===== config.mk =====
export PLATFORM = ihp-sg13g2
export DESIGN_NAME = phase_controller
export DESIGN_NICKNAME = d
export VERILOG_FILES = /design/src/rtl/phase_controller.sv
export SDC_FILE = /design/constraint.sdc
export NUM_CORES = 1
export LEC_CHECK = 0
export BUFFER_PORTS_ARGS = -buffer_cell sg13g2_buf_2
export CAP_MARGIN = 40
export CORE_UTILIZATION = 46
export CTS_BUF_LIST = sg13g2_buf_16
export CTS_CLUSTER_SIZE = 7
export DETAILED_ROUTE_END_ITERATION = 10
export GPL_TIMING_DRIVEN = 1
export PLACE_DENSITY = 0.9
export REMOVE_ABC_BUFFERS = 1
export SLEW_MARGIN = 20
export SYNTH_ARGS = -nofsm -noshare
export SYNTH_HDL_FRONTEND = slang
export SYNTH_SLANG_ARGS = --single-unit

===== constraint.sdc =====
create_clock -name clk_i -period 2.6 [get_ports clk_i]
set_input_delay 0.26 -clock clk_i [delete_from_list [all_inputs] [get_ports clk_i]]
set_output_delay 0.26 -clock clk_i [all_outputs]
set_load 0.01 [all_outputs]

===== src/rtl/phase_controller.sv =====
// Five-stage phase sequencer: one-hot stage enables, stall hold, memory-stage skip, stall timeout flag.
// Optional retired-instruction counter enabled by defining PHASE_CTRL_INSTRET_EN.
module phase_controller #(
    parameter int STALL_TIMEOUT = 16,
    parameter int CNT_WIDTH     = 5
) (
    input  logic        clk_i,
    input  logic        rst_i,
    input  logic        run_i,
    input  logic        stall_fetch_i,
    input  logic        stall_decode_i,
    input  logic        stall_execute_i,
    input  logic        stall_memoryaccess_i,
    input  logic        mem_op_de_i,
    output logic        phase_fetch_o,
    output logic        phase_decode_o,
    output logic        phase_execute_o,
    output logic        phase_memoryaccess_o,
    output logic        phase_writeback_o,
    output logic        busy_o,
    output logic        inst_done_o,
    output logic        stall_timeout_o,
    output logic [63:0] instret_o
);

    // state     | meaning
    // S_IDLE    | no instruction in flight
    // S_FETCH   | fetch stage active
    // S_DECODE  | decode stage active
    // S_EXECUTE | execute stage active
    // S_MEMORY  | memory access stage active (loads/stores only)
    // S_WRITEBK | register-file write, always one cycle
    typedef enum logic [2:0] {
        S_IDLE,
        S_FETCH,
        S_DECODE,
        S_EXECUTE,
        S_MEMORY,
        S_WRITEBK
    } state_t;

    localparam logic [CNT_WIDTH-1:0] CNT_MAX     = '1;
    localparam logic [CNT_WIDTH-1:0] CNT_ONE     = CNT_WIDTH'(1);
    localparam logic [CNT_WIDTH-1:0] TIMEOUT_VAL = CNT_WIDTH'(STALL_TIMEOUT);

    state_t               state_q, state_d;
    logic [CNT_WIDTH-1:0] stall_cnt_q, stall_cnt_d;
    logic                 stall_cur;
    logic                 timeout_hit;

    // A stalled cycle is exactly a cycle where the state holds, so the
    // counter only needs the active stall to decide between count and clear.
    always_comb begin
        state_d   = state_q;
        stall_cur = 1'b0;
        case (state_q)
            S_IDLE: begin
                if (run_i) state_d = S_FETCH;
            end
            S_FETCH: begin
                stall_cur = stall_fetch_i;
                if (!stall_fetch_i) state_d = S_DECODE;
            end
            S_DECODE: begin
                stall_cur = stall_decode_i;
                if (!stall_decode_i) state_d = S_EXECUTE;
            end
            S_EXECUTE: begin
                stall_cur = stall_execute_i;
                if (!stall_execute_i) state_d = mem_op_de_i ? S_MEMORY : S_WRITEBK;
            end
            S_MEMORY: begin
                stall_cur = stall_memoryaccess_i;
                if (!stall_memoryaccess_i) state_d = S_WRITEBK;
            end
            S_WRITEBK: begin
                state_d = run_i ? S_FETCH : S_IDLE;
            end
            default: state_d = S_IDLE;
        endcase

        stall_cnt_d = '0;
        if (stall_cur) stall_cnt_d = (stall_cnt_q == CNT_MAX) ? CNT_MAX : stall_cnt_q + CNT_ONE;
        timeout_hit = stall_cur && (stall_cnt_d == TIMEOUT_VAL);
    end

    // Outputs are registered from the next state so they line up with state_q.
    always_ff @(posedge clk_i) begin
        if (rst_i) begin
            state_q              <= S_IDLE;
            stall_cnt_q          <= '0;
            phase_fetch_o        <= 1'b0;
            phase_decode_o       <= 1'b0;
            phase_execute_o      <= 1'b0;
            phase_memoryaccess_o <= 1'b0;
            phase_writeback_o    <= 1'b0;
            busy_o               <= 1'b0;
            inst_done_o          <= 1'b0;
            stall_timeout_o      <= 1'b0;
        end else begin
            state_q              <= state_d;
            stall_cnt_q          <= stall_cnt_d;
            phase_fetch_o        <= (state_d == S_FETCH);
            phase_decode_o       <= (state_d == S_DECODE);
            phase_execute_o      <= (state_d == S_EXECUTE);
            phase_memoryaccess_o <= (state_d == S_MEMORY);
            phase_writeback_o    <= (state_d == S_WRITEBK);
            busy_o               <= (state_d != S_IDLE);
            inst_done_o          <= (state_d == S_WRITEBK);
            stall_timeout_o      <= stall_timeout_o | timeout_hit;
        end
    end

`ifdef PHASE_CTRL_INSTRET_EN
    logic [63:0] instret_q;

    always_ff @(posedge clk_i) begin
        if (rst_i) begin
            instret_q <= 64'd0;
        end else if (state_q == S_WRITEBK) begin
            instret_q <= instret_q + 64'd1;
        end
    end

    assign instret_o = instret_q;
`else
    assign instret_o = 64'd0;
`endif

endmodule


==> run_results.csv, run 1 <==
group,metric,value,unit
status,status,"completed",
clock_network,cts_setup_buffers,0,
sta,hold_viol,0,
yosys,postSynthCellCount,141,
routing,totalWireLength,3.44,mm
routing,drc,0,
routing,viasPerCell,4.03,
run,max-cap-violations,0,
yosys,yosysSeqAreaShare,41.0,%
global_routing,grt_pass1_wl,4.98,mm
clock_network,h-tree-depth,2,
routing,drt_first_pass_iters,4,
critical_path,cp-end-kind,"flip-flop",
yosys,ys_ff_latch,15,
floorplan,initial_core_util,47.8,%
sta,fin_ws,1.41,ns
sta,fmax,843,MHz
floorplan,design.die.area,0.00949,sq mm
clock_network,cts.path.max_buffers,2,
yosys,avgSynthCellArea,12.7,sq um
routing,drt_iter0_drc,19,
sta,max_slew_margin,84.6,%
global_routing,antenna_found_initial,0,
critical_path,arrival,1.20,ns
critical_path,critPathRequiredTime,2.61,ns
finish,fillers,209,
sta,finalMaxSlewViolations,0,
pwr,pwr_density_cell,337,mW/mm^2
floorplan,fp-row-count,16,
yosys,ys_types,20,
routing,wl_metal2,2.11,mm
sta,fin_crit_sh,45.6,%
critical_path,worstPathMaxFanout,8,
finish,syn_to_final_growth,24.6,%
global_routing,grt_max_degree,9,
placed_design,place_hpwl,2.99,mm
sta,grt_setup_unrepaired,"no",
yosys,yosys_warnings,1,
placed_design,dp_slack,1.40,ns
finish,layout_common_cells,"tielo (64), dfrbpq_1 (15), tiehi (15), buf_2 (15)",
critical_path,worst-path-buf-inv,0,
clock_network,hold_buffers,0,
pwr,p_leak,102,nW
routing,wl_per_cell,19.7,um
global_routing,grt_usage,5.15,%
routing,wl_metal3,1.30,mm
pwr,p_total,0.752,mW
yosys,synthesis.area,0.00179,sq mm
sta,skew,0.000942,ns
placed_design,gp_congestion,0.507,
clock_network,clock_latency,0.13,ns
global_routing,overflow,0,
clock_network,path_clk_slew,0.02,ns
sta,tns,0,ns
sta,holdWs,0.281,ns
routing,wl_metal4,33,um
clock_network,cts_tree,"done",
finish,fin_util,59.6,%
placed_design,port_buffers,15,
sta,setup_viol,0,
sta,fin_crit,1.19,ns
routing,num_vias,702,
critical_path,crit_path_cell_trace,"mux2_1 -> mux2_1 -> a221oi_1 -> and2_1",
min_path,hold_class,"input port to flip-flop",
finish,nets,183,
placed_design,dp_cells,168,
floorplan,fp.dieH,97.4,um
pwr,ir_drop,1730,uV
critical_path,worstSetupPathType,"flip-flop to flip-flop",
finish,diodes,0,
critical_path,critPathMaxStageDelay,0.36,ns
floorplan,nWellTaps,0,
clock_network,cts_resized,0,
critical_path,cp_top_family,"compound AO/OA/AOI/OAI gates",
placed_design,place_area,0.00200,sq mm
critical_path,cpMostUsedCell,"mux2_1",
clock_network,cts_buffers,5,
finish,layout_commonest_cell,"tielo",
finish,fin_area,0.00223,sq mm
finish,stdcell_count,174,
floorplan,boundaryPins,80,
sta,worst_pin_slew,0.387,ns
critical_path,startpoint_type,"flip-flop",
routing,ant_nets,0,
clock_network,clock-sinks,15,
clock_network,root_buffer,"buf_16",
sta,drv_fanout,0,
floorplan,core,0.00374,sq mm
global_routing,grt_pass1_vias,711,
floorplan,die_w,97.4,um
finish,drive_above_1_share,12.1,%
critical_path,crit_path_top_delay_cell,"a221oi_1",
final cells by class:
| type | count | area, sq um | share of cell area (%) |
|---|---|---|---|
| clock buffers | 5 | 227 | 10.2 |
| clock inverters | 1 | 5.44 | 0.244 |
| inverters | 6 | 32.7 | 1.46 |
| multi-input cells | 51 | 508 | 22.8 |
| flip-flops and latches | 15 | 735 | 32.9 |
| tie cells | 79 | 573 | 25.7 |
| repair buffers | 17 | 151 | 6.75 |
flip-flops by register name (all words and copies together), names as in the netlist:
| signal | flops |
|---|---|
| busy_o | 1 |
| inst_done_o | 1 |
| phase_decode_o | 1 |
| phase_execute_o | 1 |
| phase_fetch_o | 1 |
| phase_memoryaccess_o | 1 |
| stall_cnt_q | 5 |
| stall_timeout_o | 1 |
| state_q | 3 |
power breakdown:
| part | total, mW | internal [mW] | switching (mW) |
|---|---|---|---|
| combinational | 0.0597 | 0.0180 | 0.0417 |
| clock | 0.364 | 0.280 | 0.0834 |
| sequential | 0.329 | 0.325 | 0.00355 |
| total | 0.752 | 0.623 | 0.129 |
final timing paths:
| path | from | end | slack (ns) | depth (start not counted) |
|---|---|---|---|---|
| min reg2reg | stall_timeout_o | stall_timeout_o | 0.30 | 2 |
| min | rst_i | stall_timeout_o | 0.28 | 2 |
| max reg2reg | state_q[0] | phase_decode_o | 1.41 | 4 |
| max | state_q[0] | phase_decode_o | 1.41 | 4 |
metal layers:
layer	GRT usage (%)	share of wire (%)	up-vias
Metal4	0	0.96	0
Metal2	15.1	61	300
Metal5	0	0	-
Metal3	6.68	38	13
Metal1	-	-	389
kinds of logic after synthesis:
logic type	count (synthesis)	synth area share, %
mux	4	4.15
other cells	2	0.811
simple gates	33	16.8
flops	15	41.0
buf+inv	73	29.8
compound gates	14	7.40
synth_stat cells (all sizes together):
| cell type | n | area (sq um) |
|---|---|---|
| buf | 67 | 501 |
| dfrbpq | 15 | 735 |
| a21oi | 7 | 63.5 |
| nor2 | 7 | 50.8 |
| inv | 6 | 32.7 |
| o21ai | 6 | 54.4 |
| and2 | 5 | 45.4 |
| mux2 | 4 | 74.4 |
| nand3 | 4 | 36.3 |
| nand3b | 4 | 50.8 |
| nor2b | 4 | 36.3 |
| nand2 | 3 | 21.8 |
| nor3 | 3 | 27.2 |
| nand4 | 2 | 21.8 |
| a221oi | 1 | 14.5 |
| nor4 | 1 | 10.9 |
| tiehi | 1 | 7.26 |
| tielo | 1 | 7.26 |
No activity file was read; power rests on OpenSTA's default activity.
==> run 2: changes to the inputs <==
--- a/config.mk
+++ b/config.mk
@@ -7,12 +7,12 @@
 export LEC_CHECK = 0
 export BUFFER_PORTS_ARGS = -buffer_cell sg13g2_buf_2
 export CAP_MARGIN = 40
-export CORE_UTILIZATION = 46
+export CORE_UTILIZATION = 43
 export CTS_BUF_LIST = sg13g2_buf_16
 export CTS_CLUSTER_SIZE = 7
 export DETAILED_ROUTE_END_ITERATION = 10
 export GPL_TIMING_DRIVEN = 1
-export PLACE_DENSITY = 0.9
+export PLACE_DENSITY = 0.85
 export REMOVE_ABC_BUFFERS = 1
 export SLEW_MARGIN = 20
 export SYNTH_ARGS = -nofsm -noshare
==> constraint.sdc (replaced) <==
create_clock -name clk_i -period 1.1 [get_ports clk_i]
set_input_delay 0.11 -clock clk_i [delete_from_list [all_inputs] [get_ports clk_i]]
set_output_delay 0.11 -clock clk_i [all_outputs]
set_load 0.01 [all_outputs]
==> run 2 against run 1 <==
  * Core utilization is 0.85 points lower
  * Cell area is 1.6% higher
  * Largest power group unchanged
  * Count of clock-buffer cells in the layout unchanged
  * Via count is 6.7% lower
  * Sequential cell count unchanged
  * Combinational power is 150% higher
  * Highest routed layer unchanged
  * Clock power grew 140%
  * Non-clock buffer count grew 4
  * First-iteration DRC count grew 120%
  * Global-route usage up 0.15 points
  * Sequential power is 140% higher
==> run_results.csv, run 2 (synthesized netlist as in run 1, its figures left out) <==
group,metric,value,unit
finish,top_regs,"stall_cnt_q (5), state_q (3)",
global_routing,grt_usage,5.30,%
pwr,p_int,1.48,mW
critical_path,arrival,1.00,ns
pwr,switching_share,17.5,%
pwr,pwr-share-seq,43.4,%
sta,fmax,1010,MHz
critical_path,worstSetupPathType,"flip-flop to flip-flop",
routing,highest_layer,"Metal4",
placed_design,port_buffers,15,
routing,drc,0,
routing,wl_metal2,1.89,mm
placed_design,dp_slack,0.0339,ns
routing,num_vias,655,
run,max-cap-violations,0,
sta,grt_setup_unrepaired,"no",
status,status,"completed",
finish,layout_commonest_cell,"tielo",
critical_path,critPathRequiredTime,1.11,ns
finish,drive_above_1_share,14.0,%
sta,fin_ws,0.114,ns
sta,fin_crit,0.986,ns
floorplan,initial_core_util,46.4,%
clock_network,cts.path.max_buffers,2,
critical_path,startpoint_type,"flip-flop",
sta,fin_crit_sh,89.6,%
sta,drv_fanout,0,
routing,totalWireLength,3.52,mm
clock_network,clock_latency,0.13,ns
sta,tns,0,ns
routing,drt_iter0_drc,41,
finish,fillers,218,
placed_design,gp_congestion,0.585,
placed_design,dp_cells,170,
critical_path,cp-end-kind,"flip-flop",
global_routing,grt_pass1_vias,730,
sta,hold_viol,0,
sta,worst_pin_slew,0.224,ns
routing,wl_per_cell,19.8,um
pwr,p_comb_share,8.3,%
floorplan,die_w,99.5,um
pwr,pwr-share-clk,48.2,%
global_routing,grt_pass1_wl,5.21,mm
min_path,hold_class,"input port to flip-flop",
sta,setup_viol,0,
finish,stdcell_count,178,
finish,fin_util,58.7,%
floorplan,core,0.00386,sq mm
finish,largest-register,"stall_cnt_q",
global_routing,grt_max_degree,8,
placed_design,place_hpwl,3.07,mm
floorplan,boundaryPins,80,
finish,syn_to_final_growth,26.6,%
routing,viasPerCell,3.68,
sta,max_slew_margin,91.1,%
routing,wl_metal3,1.63,mm
critical_path,worstPathMaxFanout,7,
finish,layout_common_cells,"tielo (64), buf_2 (18), tiehi (15)",
floorplan,design.die.area,0.00991,sq mm
global_routing,antenna_found_initial,0,
clock_network,root_buffer,"buf_16",
sta,skew,0.00152,ns
clock_network,cts_buffers,5,
clock_network,h-tree-depth,2,
pwr,pwr_density_cell,791,mW/mm^2
finish,nets,187,
pwr,p_leak,109,nW
sta,finalMaxSlewViolations,0,
global_routing,overflow,0,
routing,wl_metal4,6,um
clock_network,cts_tree,"done",
floorplan,fp-row-count,16,
pwr,p_sw,0.314,mW
floorplan,nWellTaps,0,
floorplan,fp.dieH,99.5,um
routing,ant_nets,0,
pwr,ir_drop,4210,uV
finish,largest_reg_flops,5,
routing,drt_first_pass_iters,4,
clock_network,path_clk_slew,0.02,ns
finish,diodes,0,
clock_network,clock-sinks,15,
[run 2: critical path: stages, from the launching register on]
cell,delay [ns]
dfrbpq_2,0.21
mux2_1,0.17
mux2_1,0.11
a221oi_1,0.14
buf_2,0.14
and2_1,0.09
[run 2: routing by layer]
layer / global-route usage [%] / vias up
Metal5: 0 / -
Metal4: 0 / 0
Metal3: 8.74 / 2
Metal2: 12.9 / 259
Metal1: - / 394
[run 2: area by class of cell]
class                           count  area (sq um)  share of cell area, %
Sequential cell                    15           737                   32.5
Tie cell                           79           573                   25.3
Multi-Input combinational cell     51           508                   22.4
Clock buffer                        5           227                   10.0
Timing Repair Buffer               21           185                   8.16
Inverter                            6          32.7                   1.44
Clock inverter                      1          5.44                  0.240
[run 2: repair_timing]
action / 4_1_cts / 5_1_grt
setup buffers: 0 / 2
resized for setup: 0 / 3
setup endpoints to repair: 0 / 12
endpoints found under the hold margin: 0 / 0
hold buffers: 0 / 0
[run 2: power by group through the flow]
| stage | Sequential, mW | Combinational [mW] | Clock, mW |
|---|---|---|---|
| global route | 0.782 | 0.170 | 0.906 |
| CTS | 0.779 | 0.133 | 0.879 |
| floorplan | 0.786 | 0.0928 | 0 |
| finish | 0.779 | 0.149 | 0.866 |
| global placement | 0.783 | 0.132 | 0 |
| detailed placement | 0.783 | 0.133 | 0 |
[run 2: final timing paths]
path / start / end / slack, ns / cells past startpoint
worst min register to register: stall_timeout_o / stall_timeout_o / 0.28 / 2
worst max register to register: state_q[0] / phase_decode_o / 0.11 / 5
worst min-delay path: rst_i / stall_timeout_o / 0.13 / 2
worst max-delay path: state_q[0] / phase_decode_o / 0.11 / 5
[run 2: stage by stage]
step	area, sq um	hold slack, ns	power (mW)
global route	2270	0.153	1.86
detailed placement	2010	0.277	0.916
CTS	2250	0.135	1.79
finish	2270	0.135	1.79
global placement	2010	0.273	0.914
floorplan	1850	0.163	0.879
==> run 3: changes to the inputs <==
--- a/config.mk
+++ b/config.mk
@@ -5,14 +5,15 @@
 export SDC_FILE = /design/constraint.sdc
 export NUM_CORES = 1
 export LEC_CHECK = 0
-export BUFFER_PORTS_ARGS = -buffer_cell sg13g2_buf_2
 export CAP_MARGIN = 40
-export CORE_UTILIZATION = 43
+export CORE_AREA = 18 18 81 84
 export CTS_BUF_LIST = sg13g2_buf_16
 export CTS_CLUSTER_SIZE = 7
 export DETAILED_ROUTE_END_ITERATION = 10
+export DIE_AREA = 0 0 99 102
+export DONT_BUFFER_PORTS = 1
 export GPL_TIMING_DRIVEN = 1
-export PLACE_DENSITY = 0.85
+export PLACE_DENSITY = 0.66
 export REMOVE_ABC_BUFFERS = 1
 export SLEW_MARGIN = 20
 export SYNTH_ARGS = -nofsm -noshare
==> run 3 against run 2 <==
  * Count of clock-buffer cells in the layout is the same
  * First-iteration DRC count fell by 20%
  * Clock skew hardly changed
  * Setup slack worse by 0.025 ns
  * Die area rose by 1.9%
  * Critical path depth is the same
  * Largest power group unchanged
==> run_results.csv, run 3 (synthesized netlist as in run 1, its figures left out) <==
group,metric,value,unit
routing,wl_metal2,2.27,mm
floorplan,core,0.00401,sq mm
clock_network,h-tree-depth,2,
routing,ant_nets,0,
finish,drive_above_1_share,6.17,%
finish,syn_to_final_growth,18.6,%
critical_path,worstPathMaxFanout,7,
sta,grt_setup_unrepaired,"no",
finish,layout_commonest_cell,"tielo",
run,max-cap-violations,0,
critical_path,critPathRequiredTime,1.11,ns
routing,wl_per_cell,22.7,um
finish,layout_common_cells,"tielo (64), tiehi (15), dfrbpq_1 (12)",
routing,highest_layer,"Metal4",
critical_path,worstSetupPathType,"flip-flop to flip-flop",
sta,max_slew_margin,90.8,%
sta,fmax,989,MHz
critical_path,startpoint_type,"flip-flop",
routing,wl_metal4,13,um
placed_design,gp_congestion,0.567,
floorplan,die_w,99,um
sta,drv_fanout,0,
floorplan,nWellTaps,0,
pwr,p_total,1.77,mW
sta,hold_viol,0,
floorplan,boundaryPins,80,
clock_network,cts_buffers,5,
critical_path,arrival,1.02,ns
pwr,p_leak,125,nW
sta,worst_pin_slew,0.232,ns
global_routing,grt_usage,5.30,%
sta,fin_crit_sh,91.9,%
finish,fin_area,0.00212,sq mm
finish,ff_latch_area,740,sq um
clock_network,path_clk_slew,0.02,ns
placed_design,place_hpwl,3.22,mm
routing,num_vias,612,
floorplan,fp.dieH,102,um
routing,drt_first_pass_iters,4,
routing,wl_metal3,1.39,mm
finish,fin_util,53.0,%
sta,skew,0.00181,ns
min_path,hold_class,"input port to flip-flop",
global_routing,antenna_found_initial,0,
floorplan,design.die.area,0.0101,sq mm
clock_network,cts_tree,"done",
finish,nets,171,
routing,totalWireLength,3.68,mm
sta,tns,0,ns
sta,fin_crit,1.01,ns
clock_network,root_buffer,"buf_16",
routing,viasPerCell,3.78,
placed_design,port_buffers,0,
status,status,"completed",
clock_network,cts.path.max_buffers,2,
pwr,ir_drop,8250,uV
floorplan,initial_core_util,44.7,%
pwr,pwr_density_cell,834,mW/mm^2
global_routing,grt_pass1_vias,672,
routing,drt_iter0_drc,33,
sta,setup_viol,0,
finish,largest_reg_flops,5,
routing,drc,0,
global_routing,overflow,0,
finish,diodes,0,
clock_network,clock_latency,0.13,ns
finish,multi_input_area,508,sq um
global_routing,grt_max_degree,9,
placed_design,place_area,0.00188,sq mm
global_routing,grt_pass1_wl,5.33,mm
sta,finalMaxSlewViolations,0,
critical_path,cp-end-kind,"flip-flop",
finish,fillers,239,
floorplan,fp-row-count,17,
finish,top_regs,"stall_cnt_q (5), state_q (3)",
clock_network,clock-sinks,15,
finish,largest-register,"stall_cnt_q",
clock_network,hold_buffers,0,
[run 3: cell types whose count changed in the layout (fill, tap and decap cells not counted)]
cell,delta
dfrbpq_2,+2
buf_1,+1
dfrbpq_1,-2
buf_2,-17
[run 3: worst max-delay path: stages (launching register included)]
cell and delay, ns:
dfrbpq_2 0.21, mux2_1 0.17, mux2_1 0.11, a221oi_1 0.15, buf_2 0.15, and2_1 0.10
[run 3: what timing repair did]
action / 4_1_cts / 5_1_grt
resized for setup: 0 / 4
setup buffers: 0 / 1
endpoints found under the setup margin: 0 / 7
[run 3: report_power, final]
group	switching, mW	internal [mW]	total (mW)
Sequential	0.0155	0.771	0.786
Clock	0.198	0.662	0.861
Combinational	0.0901	0.0344	0.125
Total	0.304	1.47	1.77
[run 3: worst paths after layout]
path | from | end | slack [ns] | cells after the start
worst max-delay path | state_q[0] | phase_memoryaccess_o | 0.09 | 5
worst min-delay path | rst_i | stall_timeout_o | 0.03 | 1
worst max register to register | state_q[0] | phase_memoryaccess_o | 0.09 | 5
worst min register to register | stall_timeout_o | stall_timeout_o | 0.32 | 2
[run 3: per-stage QoR]
step	hold WS, ns	cells	setup WS [ns]
3_5_place_dp	0.168	155	0.0228
4_1_cts	0.0302	161	0.0143
5_1_grt	0.0290	162	0.0232
6_report	0.0314	162	0.0894
2_1_floorplan	0.163	151	0.0226
3_3_place_gp	0.168	155	0.0541
[run 3: cell type report]
type                       count  area share (%)
clock buffer                   5            10.7
clock inverter                 1           0.256
inverter                       6            1.54
multi-input combinational     51            23.9
sequential                    15            34.8
tie                           79            27.0
timing repair buffer           5            1.79
[run 3: metal layers]
metal | GRT usage [%] | vias to the layer above
Metal1 | - | 368
Metal2 | 14.1 | 239
Metal3 | 7.77 | 5
Metal4 | 0 | 0
Metal5 | 0 | -
